==> src/rtl/bitty_pkg.sv <==
// Shared constants and loader state encoding for the bitty instruction memory
// and its program loader.
package bitty_pkg;

  localparam int ADDR_W = 8;
  localparam int DATA_W = 16;
  // DEPTH must equal 2**ADDR_W; the instruction memory uses the same constants.
  localparam int DEPTH  = 256;

  typedef enum logic [2:0] {
    ST_IDLE,
    ST_WAIT_HI,
    ST_WAIT_LO,
    ST_WRITE,
    ST_DONE
  } loader_state_t;

  typedef logic [ADDR_W-1:0] addr_t;
  typedef logic [ADDR_W:0]   count_t;
  typedef logic [DATA_W-1:0] word_t;

endpackage

==> src/rtl/bitty_prog_loader_sync2.sv <==
// Two-flop synchroniser for a single asynchronous level input.
module sync2 (
  input  logic clk,
  input  logic rst_n,
  input  logic d,
  output logic q
);

  logic meta;

  // NOTE: non-blocking assignments keep the two stages a true shift register.
  always_ff @(posedge clk or negedge rst_n) begin
    if (!rst_n) begin
      meta <= 1'b0;
      q    <= 1'b0;
    end else begin
      meta <= d;
      q    <= meta;
    end
  end

endmodule

==> src/rtl/bitty_prog_loader.sv <==
// Byte-wise program loader: four-phase host handshake, big-endian word assembly,
// sequential writes into the bitty instruction RAM while the core is held.
module bitty_prog_loader
  import bitty_pkg::*;
(
  input  logic              clk,
  input  logic              rst_n,
  input  logic              load_en,
  input  logic              byte_strobe,
  input  logic [7:0]        byte_in,
  output logic              byte_ack,
  output logic              mem_we,
  output logic [ADDR_W-1:0] mem_waddr,
  output logic [DATA_W-1:0] mem_wdata,
  output logic              core_hold,
  output logic              load_done,
  output logic [ADDR_W:0]   word_count,
  output logic              err_overflow,
  output logic              err_partial
);

  logic          load_en_s;
  logic          strobe_s;
  logic          strobe_s_d;
  logic          str_rise;
  logic          room;
  logic [7:0]    hi_byte;
  loader_state_t state;

  sync2 u_sync_en (
    .clk   (clk),
    .rst_n (rst_n),
    .d     (load_en),
    .q     (load_en_s)
  );

  sync2 u_sync_strobe (
    .clk   (clk),
    .rst_n (rst_n),
    .d     (byte_strobe),
    .q     (strobe_s)
  );

  assign str_rise = strobe_s & ~strobe_s_d;
  assign room     = (word_count < count_t'(DEPTH));

  // Session end is taken from the synchronised level rather than a one-cycle
  // fall pulse, so a load_en drop that lands in WRITE is still honoured in WAIT_HI.
  always_ff @(posedge clk or negedge rst_n) begin
    if (!rst_n) begin
      state        <= ST_IDLE;
      strobe_s_d   <= 1'b0;
      hi_byte      <= '0;
      byte_ack     <= 1'b0;
      mem_we       <= 1'b0;
      mem_waddr    <= '0;
      mem_wdata    <= '0;
      core_hold    <= 1'b0;
      load_done    <= 1'b0;
      word_count   <= '0;
      err_overflow <= 1'b0;
      err_partial  <= 1'b0;
    end else begin
      strobe_s_d <= strobe_s;
      mem_we     <= 1'b0;
      load_done  <= 1'b0;

      // Ack every strobe so the host never stalls, even if the byte is discarded.
      if (str_rise) begin
        byte_ack <= 1'b1;
      end else if (!strobe_s) begin
        byte_ack <= 1'b0;
      end

      case (state)
        ST_IDLE: begin
          core_hold <= 1'b0;
          if (load_en_s) begin
            word_count   <= '0;
            mem_waddr    <= '0;
            err_overflow <= 1'b0;
            err_partial  <= 1'b0;
            hi_byte      <= '0;
            core_hold    <= 1'b1;
            state        <= ST_WAIT_HI;
          end
        end

        ST_WAIT_HI: begin
          if (!load_en_s) begin
            core_hold <= 1'b0;
            load_done <= 1'b1;
            state     <= ST_DONE;
          end else if (str_rise) begin
            hi_byte <= byte_in;
            state   <= ST_WAIT_LO;
          end
        end

        ST_WAIT_LO: begin
          // A coincident strobe edge loses to the session end; the byte is dropped.
          if (!load_en_s) begin
            err_partial <= 1'b1;
            hi_byte     <= '0;
            core_hold   <= 1'b0;
            load_done   <= 1'b1;
            state       <= ST_DONE;
          end else if (str_rise) begin
            if (room) begin
              mem_we    <= 1'b1;
              mem_wdata <= {hi_byte, byte_in};
            end
            state <= ST_WRITE;
          end
        end

        ST_WRITE: begin
          // mem_we is high this cycle with the current mem_waddr; advance afterwards.
          if (room) begin
            word_count <= word_count + count_t'(1);
            if (mem_waddr != addr_t'(DEPTH - 1)) begin
              mem_waddr <= mem_waddr + addr_t'(1);
            end
          end else begin
            err_overflow <= 1'b1;
          end
          state <= ST_WAIT_HI;
        end

        ST_DONE: begin
          core_hold <= 1'b0;
          state     <= ST_IDLE;
        end

        default: state <= ST_IDLE;
      endcase
    end
  end

endmodule

==> config.mk <==
export PLATFORM = ihp-sg13g2
export DESIGN_NAME = bitty_prog_loader
export DESIGN_NICKNAME = d
export VERILOG_FILES = /design/src/rtl/bitty_pkg.sv /design/src/rtl/bitty_prog_loader_sync2.sv /design/src/rtl/bitty_prog_loader.sv
export SDC_FILE = /design/constraint.sdc
export NUM_CORES = 1
export LEC_CHECK = 0
export BUFFER_PORTS_ARGS = -buffer_cell sg13g2_buf_1
export CAP_MARGIN = 0
export CORE_AREA = 18 18 109 112
export CTS_CLUSTER_SIZE = 8
export DETAILED_ROUTE_END_ITERATION = 12
export DIE_AREA = 0 0 127 130
export PLACE_DENSITY = 0.78
export SETUP_SLACK_MARGIN = 0.2
export SYNTH_ARGS = -nofsm -noshare
export SYNTH_HDL_FRONTEND = slang
export SYNTH_SLANG_ARGS = --single-unit
==> constraint.sdc <==
create_clock -name clk -period 2.65 [get_ports clk]
set_input_delay 0.265 -clock clk [delete_from_list [all_inputs] [get_ports clk]]
set_output_delay 0.265 -clock clk [all_outputs]
set_load 0.1 [all_outputs]
# ---- Word-level counts from Yosys, hierarchy flattened
# Cells that the tools add are included.
dict set report classes {
  muxes 33
  eq_ne 16
  shifts 0
  magnitude_cmp 1
  reduce_logical 14
  mul 0
  add_sub_neg 2
  n_div 0
  n_bitwise 2
}
# cell count
set ops {}
lappend ops {{8-bit 2-to-1 mux} 6}
lappend ops {{8-bit case mux with 3 select lines} 1}
lappend ops {{9-bit 2-to-1 mux} 2}
lappend ops {{9-bit case mux with 2 select lines} 1}
lappend ops {{8-bit case mux with 2 select lines} 1}
lappend ops {{3-bit 2-to-1 mux} 5}
lappend ops {{2-bit != test (second input constant)} 7}
lappend ops {{1-bit 2-to-1 mux} 13}
lappend ops {{3-bit case mux with 4 select lines} 1}
lappend ops {{3-bit AND reduction} 4}
lappend ops {{9-bit by 1-bit adder with 9-bit output (second input constant)} 1}
lappend ops {{9-bit < comparator (second input constant)} 1}
lappend ops {{8-bit by 1-bit adder with 8-bit output (second input constant)} 1}
lappend ops {{8-bit != test (second input constant)} 1}
lappend ops {{4-bit AND reduction} 2}
lappend ops {{3-bit by 2-bit == test with 1-bit output (second input constant)} 2}
lappend ops {{3-bit != test (second input constant)} 2}
lappend ops {{3-bit nonzero test} 2}
lappend ops {{5-bit AND reduction} 1}
lappend ops {{2-bit by 1-bit != test with 1-bit output (second input constant)} 2}
lappend ops {{1-bit case mux with 2 select lines} 2}
lappend ops {{2-bit nonzero test} 2}
lappend ops {{3-bit by 1-bit == test with 1-bit output (second input constant)} 1}
lappend ops {{3-bit == test (second input constant)} 1}
lappend ops {{6 further kinds} 6}
dict set report word_totals {
  memories 0
  ramBits 0
  out_inout_bits 39
  ff_bits 55
  latch_bits 0
  rom_bits 0
}

# ---- Longest topological paths before layout
# Gate-level depths: netlist (run 1).
dict set report logic_depth {
  ltp_word 5
  depth_mapped 6
  mapped_depth_nobuf 4
}

# ---- By module
# From an unflattened synthesis (run 1), not the netlist that was laid out.
dict set report unflattened {
  cells_unflattened 212
  area_unflattened_um2 4374.4
}
# mod seq_area_each_um2 cells_per_inst area_each_um2 instances
set by_module_without_submodules {}
lappend by_module_without_submodules {bitty_prog_loader 2498.4 208 4178.5 1}
lappend by_module_without_submodules {sync2 98.0 2 98.0 2}

# ---- Worst setup path after synthesis (run 1)
# OpenSTA, ideal clock, no wires.
dict set report synth_timing {
  path_type {reg-to-reg}
  start {register mem_waddr[1]}
  end {register mem_waddr[4]}
  t_arrival_ps 1186
  path_buffers 0
  path_slack_ps 1336
  synth_period_minus_slack_ps 1314
  stages_incl_launch_ff 5
  required_ps 2522
  cell_sequence {dfrbpq_1 > nand3_1 > nor4_1 > nor3_1 > o21ai_1}
}
dict set report synth_via {
  elab_chain_len 4
  word_cells_on_any_way 7
  classes_between {add/sub: 1; eq/ne: 2; mux: 3; reduce/logical: 1}
}
# item line_no
set synth_lines {}
lappend synth_lines {{start, declared} bitty_prog_loader.sv:13} ;# output logic [ADDR_W-1:0] mem_waddr,
lappend synth_lines {{start signal, assigned} bitty_prog_loader.sv:122} ;# mem_waddr <= mem_waddr + addr_t'(1);
lappend synth_lines {{8-bit by 1-bit adder with 8-bit output} bitty_prog_loader.sv:122}
lappend synth_lines {{8-bit 2-to-1 mux} bitty_prog_loader.sv:121} ;# if (mem_waddr != addr_t'(DEPTH - 1)) begin
lappend synth_lines {{8-bit 2-to-1 mux} bitty_prog_loader.sv:119} ;# if (room) begin
lappend synth_lines {{8-bit case mux with 2 select lines} bitty_prog_loader.sv:75} ;# case (state)
# Several ways; a longest one is shown, not always the timed one. The select of a mux whose other input is x is not followed.
# A chain may end at the register's enable or synchronous reset.

# ---- Final worst setup path (run 1)
dict set report layout_timing {
  start {register state[0]}
  end {register hi_byte[7]}
}
dict set report layout_via {
  elab_chain_len 3
  word_cells_on_any_way 10
  classes_between {eq/ne: 6; mux: 1; reduce/logical: 3}
}
# item line_no
set layout_lines {}
lappend layout_lines {{start, declared} bitty_prog_loader.sv:28} ;# loader_state_t state;
lappend layout_lines {{start signal, assigned} bitty_prog_loader.sv:51} ;# state <= ST_IDLE;
lappend layout_lines {{start signal, assigned} bitty_prog_loader.sv:85} ;# state <= ST_WAIT_HI;
lappend layout_lines {{start signal, assigned} bitty_prog_loader.sv:93} ;# state <= ST_DONE;
lappend layout_lines {{3-bit by 1-bit == test with 1-bit output, or another cell as far along} bitty_prog_loader.sv:75}
lappend layout_lines {{2-bit by 1-bit != test with 1-bit output (no source line), or another cell as far along} n/a}
lappend layout_lines {{5-bit AND reduction (no source line)} n/a}
lappend layout_lines {{end signal, assigned} bitty_prog_loader.sv:95} ;# hi_byte <= byte_in;
lappend layout_lines {{end, declared} bitty_prog_loader.sv:27} ;# logic [7:0] hi_byte;
# Several ways; a longest one is shown, not always the timed one.

==> results.md, run 1 <==
* Crit Path Max Fanout at 8
* Die W at 127 µm
* Top cells by count, synth: 55 x dfrbpq_1, 18 x mux2_1, 14 x and2_1, 14 x nor2_1, 14 x o21ai_1
* Slew @ Worst Pin at 0.5148 ns
* Largest area contributor in the netlist: dfrbpq_1
* Setup WS post-layout at between 1 and 1.5 ns
* DRT Pass-1 Iters at 4
* Clock buffer depth at 2
* Ys flop type: dfrbpq_1
* Vias after detailed routing at roughly 1700
* FF-to-FF setup slack at 1.28 ns
* CTS resizes at 0
* Hold Path End: u_sync_en.meta
* Pin count of the biggest net entering global routing at 9
* Port Buffers at 50
* Crit-path cells: buf_1 > nand2b_1 > nor2_1 > o21ai_1 > mux2_1
* Clock slew at reported path FFs at 0.05 ns
* Endpoints failing setup at 0
* Critical Path End Type: flip-flop
* Metal4 wire len at 127 µm
* Max Used Layer: Metal4
* Vias in the first global route at between 1500 and 2000
* Status: finished, final reports clean
* Library cells used by synthesis at 34
* FP Rows at 24
* Pre-CTS WS at 1.276 ns
* Fraction of layout cells with a size suffix above 1 at 7.527%
* Fillers at 430
* Fin Setup TNS at 0 ns
* Unrepaired setup endpoints after global routing: no
* Startpoint Class: flip-flop
* Area of the die at ~17000 µm²
* DP Area at 4786 µm²
* Max Cap Violations at 0
* Dpl hpwl at 5411 µm
* Worst-skew pair later-pin latency at around 0.23 ns
* Metal3 routed WL at 3215 µm
* Netlist Area Pre-Place at about 4400 µm²
* Maximum vdd drop at between 4 and 5 mV
* Yosys warnings at 1
* Multi-input logic area at ~1600 µm²
* Slew HR at roughly four fifths
* WHS at about 0.11 ns
* Post-route cell area at roughly 4900 µm²
* Routed vias/inst at 6.154
* Hold WC Path Type: in2reg
* WP buf/inv at 1
* Worst path top cell family by delay: compound AO/OA/AOI/OAI gates
* Core Box Area at between 8000 and 9000 µm²
* Hold buffers post-CTS at 0
* Leakage at approximately 230 nW
* Top-Level Pins at between 50 and 60
* Pins over their fanout limit at 0
* Worst Path Arrival at approximately 1.5 ns
* Seq. cell area at ~2700 µm²
* Ant. Diodes at 0
* Syn_area_per_cell at slightly above 20 µm²
* Crit path time final at 1.366 ns
* First-pass GRT wire length at between 10000 and 15000 µm
* First DRT Iteration DRCs at 102
* Syn Nets at roughly 230
* Post-Synthesis Cells at between 200 and 250
* FMAX at between 0.7 and 0.8 GHz
* Count leader, synth: dfrbpq_1
* Layout area overhead at 10.96%
* N_taps at 0
* Power Density at ~370 nW/µm²
* Hold Path Stages at 1
* Hold Fails Final Rpt at 0
* Period utilisation layout at 51.55%
* Worst Clk Skew at approximately 0.0042 ns
* Slowest-stage cell, CP: o21ai_1
* Post-CTS Setup Inserts at 0
* Worst reg2reg path depth at 5
* Initial Util at 53.90%
* R2r endpoint: hi_byte[7]
* Metal2 wire length at roughly 3700 µm
* Die Y at about 130 µm
* Detail Route Antenna Nets at 0
* DR DRC count at 0
* WL/cell at between 20 and 30 µm
* Ranking of synthesized cells by area: dfrbpq_1 61%, mux2_1 7.4%, mux2_2 3.1%
* Gpl congestion at 0.4844
* Clock root cell: buf_4
* Final core utilization at between 50% and 60%
* Final Max Slew Viols at 0
* Antenna violations before repair at 0
* Total CTS buffers at 9
* Final WL at approximately 7000 µm
* Gr ovfl total at 0
* Worst Path Class, Setup: reg2reg
* CP peak stage delay at 0.41 ns
* Top-area cell type share of the netlist area at between 60 and 70%
* Sequential cell area fraction in the yosys report at just over 60%
* NumNets Final at 292
* Min-delay src: load_en
* Reg2Reg Launch Point: state[0]
* Sink Count at 55
* CTS tree: done
* #FFs+latches synth at 55
* All-Layer GR Usage at ~6.1%
* CTS H-tree depth at 3
* Critical Path RT at 2.77 ns
## metrics by stage
stage,total power (W),instances
global route,0.001860,279
floorplan,0.001470,215
detailed placement,0.001525,269
finish,0.001798,279
global placement,0.001519,269
CTS,0.001813,279
## how the worst max path moves through the flow
stage | startpoint | to | cells after the start
final | state[0] | hi_byte[7] | 5
after global routing | state[0] | hi_byte[7] | 5
after CTS | state[0] | hi_byte[3] | 5
after detailed placement | state[0] | hi_byte[3] | 5
after global placement | state[0] | hi_byte[6] | 5
after floorplan | mem_waddr[1] | mem_waddr[4] | 4
## cell families after synthesis
| group | Yosys count | share of synthesized area, % |
|---|---|---|
| mux | 25 | 10.51 |
| buf+inv | 18 | 3.640 |
| simple gates | 81 | 16.89 |
| xor+xnor | 4 | 1.309 |
| compound gates | 32 | 6.909 |
| flops | 55 | 60.74 |
## layer usage
metal / up-vias / global-route usage [%]
Metal5: - / 0
Metal2: 775 / 15.58
Metal1: 921 / -
Metal3: 21 / 9.563
Metal4: 0 / 0
## flip-flops by register name, summed over array words and instances (netlist names), 3 cells and up
name	count
mem_wdata	16
state	3
mem_waddr	8
word_count	9
hi_byte	8
## cells in the final DEF, fill, tap and decap left out
cell type	instances
a22oi_1	4
nor2b_2	1
nor4_2	1
mux2_2	7
o21ai_1	14
nor4_1	3
nor2b_1	2
a21oi_1	12
buf_4	9
xor2_1	3
or2_1	1
and3_1	2
nand3b_1	1
nand2_1	11
nor3_1	4
nand2_2	1
a21o_1	1
dfrbpq_1	55
buf_1	63
xnor2_1	1
or3_1	1
and4_1	1
nand3_1	10
and2_1	14
a221oi_1	1
nor2_1	14
nand4_1	6
inv_4	1
nand2b_2	1
nand2b_1	7
mux2_1	18
inv_1	9
## worst register-to-register path: stages, from the launching register on
cell and delay, ns:
dfrbpq_1 0.24, buf_1 0.16, nand2b_1 0.13, nor2_1 0.05, o21ai_1 0.41, mux2_1 0.26
## report_power, final
part           switching [W]  internal, W
registers          0.0000286      0.00121
clock network       0.000165     0.000126
logic               0.000197    0.0000706
total               0.000390      0.00141
## area by class of cell
type	count	area share (%)
sequential	55	54.74
timing repair buffer	63	9.289
clock inverter	1	0.1106
clock buffer	9	2.654
inverter	9	1.106
multi-input combinational	142	32.10
(Power assumes the default switching activity.)
==> inputs of run 2 (changes only) <==
- ABC_AREA: default -> 1
- PLACE_DENSITY: 0.78 -> 0.75
- clock period: 2.65 -> 1.4 ns (I/O delays scaled with it)
==> results.md, run 2 <==
* Status: finished, final reports clean
* Worst Path Class, Setup: reg2reg
* N_taps at 0 (unchanged)
* Port Buffers at 50 (unchanged)
* Antenna violations before repair at 0 (unchanged)
* Final Max Slew Viols at 0 (unchanged)
* Post-Synthesis Cells at 242 (+13%)
* Most frequent cells in the layout: 85 x buf_1, 46 x dfrbpq_1, 44 x nand2_1
* Most flops, register: mem_wdata
* First DRT Iteration DRCs at 103 (+0.98%)
* # placed instances at 309 (+15%)
* Final WL at 7423 µm (+5.7%)
* Core Box Area at 8230 µm² (unchanged)
* Pin count of the biggest net entering global routing at 9 (unchanged)
* Fillers at 411 (-4.4%)
* All-Layer GR Usage at 6.262% (+0.13 points)
* Count leader, synth: dfrbpq_1
* Top-Level Pins at 51 (unchanged)
* Netlist Area Pre-Place at 4278 µm² (-3.6%)
* Sequential cell area fraction in the yosys report at 62.98% (+2.2 points)
* Syn Nets at 254 (+12%)
* Max reg flops at 16 (unchanged)
* Slew HR at 82.44% (+3.0 points)
* Maximum vdd drop at 8.748 mV (+110%)
* NumNets Final at 347 (+19%)
* CP peak stage delay at 0.22 ns (-0.19 ns)
* Startpoint Class: flip-flop
* Non-Filler Instances at 340 (+22%)
* Vias in the first global route at 1875 (+3.6%)
* Ranking of synthesized cells by area: dfrbpq_1 63%, nand2_1 7.5%, o21ai_1 5.3%
* Pins over their fanout limit at 0 (unchanged)
* Yosys warnings at 1 (unchanged)
* Vias after detailed routing at 1873 (+9.1%)
* Ant. Diodes at 0 (unchanged)
* DRT Pass-1 Iters at 4 (unchanged)
* Period utilisation layout at 78.13% (+27 points)
* Detail Route Antenna Nets at 0 (unchanged)
* Area of the die at 16510 µm² (unchanged)
* Worst Clk Skew at 0.007704 ns (+0.003518 ns)
* Max Cap Violations at 0 (unchanged)
* Fin Setup TNS at 0 ns (unchanged)
* Worst-skew pair later-pin latency at 0.23 ns (about the same)
* Die Y at 130 µm (unchanged)
* Ys flop type: dfrbpq_1
* Total CTS buffers at 9 (unchanged)
* Sink Count at 55 (unchanged)
* Die W at 127 µm (unchanged)
* Endpoints failing setup at 0 (unchanged)
* Clock buffer depth at 2 (unchanged)
* Fraction of layout cells with a size suffix above 1 at 10.59% (+3.1 points)
* Leakage at 221.4 nW (-3.1%)
* Commonest non-fill, non-tap cell in the layout: buf_1
* Crit Path Max Fanout at 6 (-2)
* Crit-path cells: nor2_2 > nand3_1 > nor3_1 > buf_2 > mux2_1
* CTS H-tree depth at 3 (unchanged)
* Multi-input logic area at 1363 µm² (-14%)
* Hold WC Path Type: in2reg
* DR DRC count at 0 (unchanged)
* Crit path time final at 1.094 ns (-0.2722 ns)
* Routed vias/inst at 5.509 (-10%)
* Power Density at 917.7 nW/µm² (+150%)
* First-pass GRT wire length at 11500 µm (+2.9%)
* Critical Path End Type: flip-flop
* Largest area contributor in the netlist: dfrbpq_1
* Gr ovfl total at 0 (unchanged)
* Syn_area_per_cell at 17.68 µm² (-14%)
* Gpl congestion at 0.4741 (-2.1%)
* FMAX at 0.9142 GHz (+25%)
* Dpl hpwl at 5736 µm (+6.0%)
* WL/cell at 21.83 µm (-13%)
* Clock slew at reported path FFs at 0.05 ns (about the same)
* Unrepaired setup endpoints after global routing: no
* FP Rows at 24 (unchanged)
* #FFs+latches synth at 55 (unchanged)
* Regs by FF count: mem_wdata (16), word_count (9)
* Final core utilization at 61.93% (+2.1 points)
* Clock root cell: buf_4
* Layout area overhead at 19.13%
* Critical Path RT at 1.52 ns (-1.25 ns)
* Library cells used by synthesis at 22 (-35%)
* Top-area cell type share of the netlist area at 62.98% (+2.2 points)
* Slowest-stage cell, CP: dfrbpq_1
* Seq. cell area at 2711 µm² (+0.61%)
* Worst Path Arrival at 1.21 ns (-0.27 ns)
* Initial Util at 51.98% (-1.9 points)
* Top cells by count, synth: 55 x dfrbpq_1, 44 x nand2_1, 31 x inv_1
* Pre-CTS WS at 0.1399 ns (-1.136 ns)
* Slew @ Worst Pin at 0.4404 ns (-0.07443 ns)
* Setup WS post-layout at 0.3061 ns (-0.9778 ns)
* CTS tree: done
* Hold Fails Final Rpt at 0 (unchanged)
==> run 2: routing by layer <==
metal | routed length [µm] | vias up | global-route usage (%)
Metal5 | 5 | - | 0
Metal3 | 3111 | 39 | 9.869
Metal4 | 238 | 2 | 0.08359
Metal1 | - | 1024 | -
Metal2 | 4067 | 808 | 15.69
==> run 2: worst paths after layout <==
| check | slack, ns | depth (start not counted) | startpoint | end |
|---|---|---|---|---|
| setup / recovery | 0.31 | 5 | state[2] | mem_wdata[5] |
| hold / removal | 0.09 | 3 | byte_in[4] | hi_byte[4] |
| setup reg to reg | 0.31 | 5 | state[2] | mem_wdata[5] |
| hold reg to reg | 0.19 | 0 | u_sync_en.meta | u_sync_en.q |
| max in group asynchronous | 0.82 | 3 | rst_n | mem_wdata[12] |
| min in group asynchronous | 0.17 | 1 | rst_n | hi_byte[7] |
==> run 2: cell type report <==
type / count / share of cell area (%)
clock inverters: 1 / 0.1068
clock buffers: 15 / 3.418
inverters: 33 / 3.596
multi-input cells: 149 / 26.74
repair buffers: 87 / 12.96
flip-flops and latches: 55 / 53.19
==> run 2: cells by family after synthesis <==
logic type	synth area share, %
AOI/OAI and AO/OA	7.209
buffers and inverters	5.428
and+or+nand+nor	20.99
muxes	3.393
DFF	62.98
==> run 2: power breakdown <==
| part | switching [W] | internal, W |
|---|---|---|
| logic | 0.00108 | 0.000298 |
| clock network | 0.000324 | 0.000287 |
| registers | 0.000103 | 0.00258 |
| total | 0.00151 | 0.00317 |
==> run 2: worst max-delay path: cells and delay by family (launching register included) <==
kind                   cells  cell delay [ns]
AND/OR/NAND/NOR            3             0.42
flip-flops                 1             0.22
multiplexers               1             0.18
buffers and inverters      1             0.17
==> run 2: through the flow <==
stage	hold slack, ns	total power, W	cell area, µm²
floorplan	0.1722	0.003770	4293
global placement	0.1856	0.004029	4772
detailed placement	0.1858	0.004050	4772
CTS	0.07779	0.004659	5015
global route	0.07403	0.004866	5097
finish	0.08734	0.004677	5097
==> run 2: timing repair <==
item | 4_1_cts | 5_1_grt
resized for setup | 0 | 5
pin swaps | 1 | 4
endpoints found under the hold margin | 2 | 0
endpoints found under the setup margin | 11 | 31
hold buffers | 2 | 0
setup buffers | 4 | 9
==> inputs of run 3 (changes only) <==
- ABC_AREA: 1 -> 0
- PLACE_DENSITY: 0.75 -> 0.78
- clock period: 1.4 -> 1.12 ns (I/O delays scaled with it)
==> results.md, run 3 (synthesized netlist as in run 1, its figures left out) <==
* Port Buffers at 50 (unchanged)
* Worst Path Class, Setup: reg2reg
* Die Y at 130 µm (unchanged)
* DRT Pass-1 Iters at 4 (unchanged)
* Metal3 routed WL at 3613 µm (+16%)
* DR DRC count at 0 (unchanged)
* Most flops, register: mem_wdata
* CTS H-tree depth at 3 (unchanged)
* Worst Clk Skew at 0.01479 ns (+0.007085 ns)
* Sink Count at 55 (unchanged)
* Regs by FF count: mem_wdata (16), word_count (9)
* Gr ovfl total at 0 (unchanged)
* Hold WC Path Type: in2reg
* Final Max Slew Viols at 0 (unchanged)
* CTS tree: done
* Crit-path cells: nand2b_2 > buf_1 > buf_1 > buf_1 > buf_1 > buf_1 > mux2_2 > a21oi_2
* Endpoints failing setup at 0 (unchanged)
* Dpl hpwl at 5698 µm (-0.66%)
* Die W at 127 µm (unchanged)
* Non-Filler Instances at 329 (-3.2%)
* Fin Setup TNS at 0 ns (unchanged)
* Critical Path RT at 1.24 ns (-0.28 ns)
* Final WL at 8584 µm (+16%)
* Worst-skew pair later-pin latency at 0.24 ns (about the same)
* Slowest-stage cell, CP: dfrbpq_2
* First DRT Iteration DRCs at 143 (+39%)
* Period utilisation layout at 91.26% (+13 points)
* Pre-CTS WS at 0.002894 ns (-0.1370 ns)
* Vias after detailed routing at 1948 (+4.0%)
* Initial Util at 53.90% (+1.9 points)
* Power Density at 788.7 nW/µm² (-14%)
* Most frequent cells in the layout: 53 x buf_2, 45 x buf_1, 36 x dfrbpq_1
* Critical Path End Type: flip-flop
* Pins over their fanout limit at 0 (unchanged)
* Gpl congestion at 0.5180 (+9.3%)
* Unrepaired setup endpoints after global routing: yes
* WP buf/inv at 5 (+4)
* Antenna violations before repair at 0 (unchanged)
* Metal2 wire length at 4568 µm (+12%)
* CP peak stage delay at 0.22 ns (about the same)
* Commonest non-fill, non-tap cell in the layout: buf_2
* NumNets Final at 337 (-2.9%)
* Layout area overhead at 29.12%
* Clock root cell: buf_4
* Ant. Diodes at 0 (unchanged)
* Hold Fails Final Rpt at 0 (unchanged)
* All-Layer GR Usage at 6.791% (+0.53 points)
* Detail Route Antenna Nets at 0 (unchanged)
* Crit path time final at 1.022 ns (-0.07180 ns)
* Slew HR at 83.36% (+0.92 points)
* Leakage at 203.4 nW (-8.1%)
* Maximum vdd drop at 4.563 mV (-48%)
* First-pass GRT wire length at 12470 µm (+8.5%)
* Area of the die at 16510 µm² (unchanged)
* Setup WS post-layout at 0.09793 ns (-0.2082 ns)
* Worst path top cell family by delay: buffers and inverters
* FMAX at 0.9784 GHz (+7.0%)
* FP Rows at 24 (unchanged)
* Core Box Area at 8230 µm² (unchanged)
* Clock buffer depth at 2 (unchanged)
* Pin count of the biggest net entering global routing at 9 (unchanged)
* Max reg flops at 16 (unchanged)
* Slew @ Worst Pin at 0.4173 ns (-0.02316 ns)
* Final core utilization at 69.60% (+7.7 points)
* Crit Path Max Fanout at 5 (-1)
* Routed vias/inst at 5.921 (+7.5%)
* Metal4 wire len at 402 µm (+69%)
* # placed instances at 280 (-9.4%)
* Status: finished, final reports clean
* WL/cell at 26.09 µm (+20%)
* N_taps at 0 (unchanged)
* Multi-input logic area at 1680 µm² (+23%)
* Top-Level Pins at 51 (unchanged)
* Seq. cell area at 2729 µm² (+0.67%)
* Crit-path most repeated cell: buf_1
* Startpoint Class: flip-flop
* Fillers at 342 (-17%)
* Vias in the first global route at 1931 (+3.0%)
* Total CTS buffers at 9 (unchanged)
* Clock slew at reported path FFs at 0.06 ns (about the same)
* Fraction of layout cells with a size suffix above 1 at 38.30% (+28 points)
* Total power at 0.004518 W (-3.4%)
* Max Cap Violations at 0 (unchanged)
* Worst Path Arrival at 1.14 ns (-0.07 ns)
run 3: changes by cell type in the layout (fill, tap and decap cells not counted), moves of 7 or more:
| cell | before | now |
|---|---|---|
| mux2_2 | 0 | 7 |
| buf_2 | 6 | 53 |
| nand2_1 | 44 | 10 |
| dfrbpq_2 | 9 | 19 |
| buf_8 | 0 | 11 |
| and2_1 | 0 | 11 |
| mux2_1 | 8 | 18 |
| o21ai_1 | 25 | 14 |
| nand3_1 | 22 | 10 |
| inv_1 | 32 | 9 |
| buf_1 | 85 | 45 |
| dfrbpq_1 | 46 | 36 |
run 3: per-layer routing:
| layer | global-route usage, % | part of all wire [%] |
|---|---|---|
| Metal2 | 16.94 | 53 |
| Metal3 | 10.74 | 42 |
| Metal4 | 0.1115 | 4.7 |
| Metal5 | 0 | 0 |
run 3: final cells by class:
class                   count  share of cell area, %
flip-flops and latches     55                  47.64
multi-input cells         142                  29.33
repair buffers            108                  19.07
clock buffers              14                  2.914
inverters                   9                 0.9503
clock inverters             1                0.09503
run 3: worst paths after layout:
path                                      from       endpoint  slack, ns  depth (start not counted)
worst min-delay path                byte_in[7]   mem_wdata[7]       0.09                          2
worst max-delay path                  state[0]       state[0]        0.1                          8
max in group asynchronous                rst_n     hi_byte[7]       0.56                          2
worst min register to register  u_sync_en.meta    u_sync_en.q       0.19                          0
worst max register to register        state[0]       state[0]        0.1                          8
min in group asynchronous                rst_n  mem_wdata[14]       0.23                          1
run 3: worst register-to-register path, stage delays in order, from the launching register on:
cell and delay (ns):
dfrbpq_2 0.22, nand2b_2 0.14, buf_1 0.09, buf_1 0.07, buf_1 0.06, buf_1 0.06, buf_1 0.06, mux2_2 0.14
a21oi_2 0.07
run 3: metrics by stage:
| stage | hold WS (ns) | instance area (µm²) |
|---|---|---|
| after floorplan | 0.1442 | 4507 |
| after global placement | 0.1849 | 4984 |
| after detailed placement | 0.1874 | 4984 |
| after CTS | 0.07509 | 5431 |
| after global routing | 0.07248 | 5728 |
| final | 0.08859 | 5728 |
run 3: what timing repair did:
item                       in CTS  in global routing
setup buffers                  18                 14
hold endpoints to repair        2                  0
resized for setup              30                 49
hold buffers                    2                  0
setup endpoints to repair      51                 70
pin swaps                      12                 29
run 3: power breakdown:
part / switching [W] / internal [W]
clock: 0.000423 / 0.000349
sequential: 0.0000735 / 0.00287
combinational: 0.000515 / 0.000285
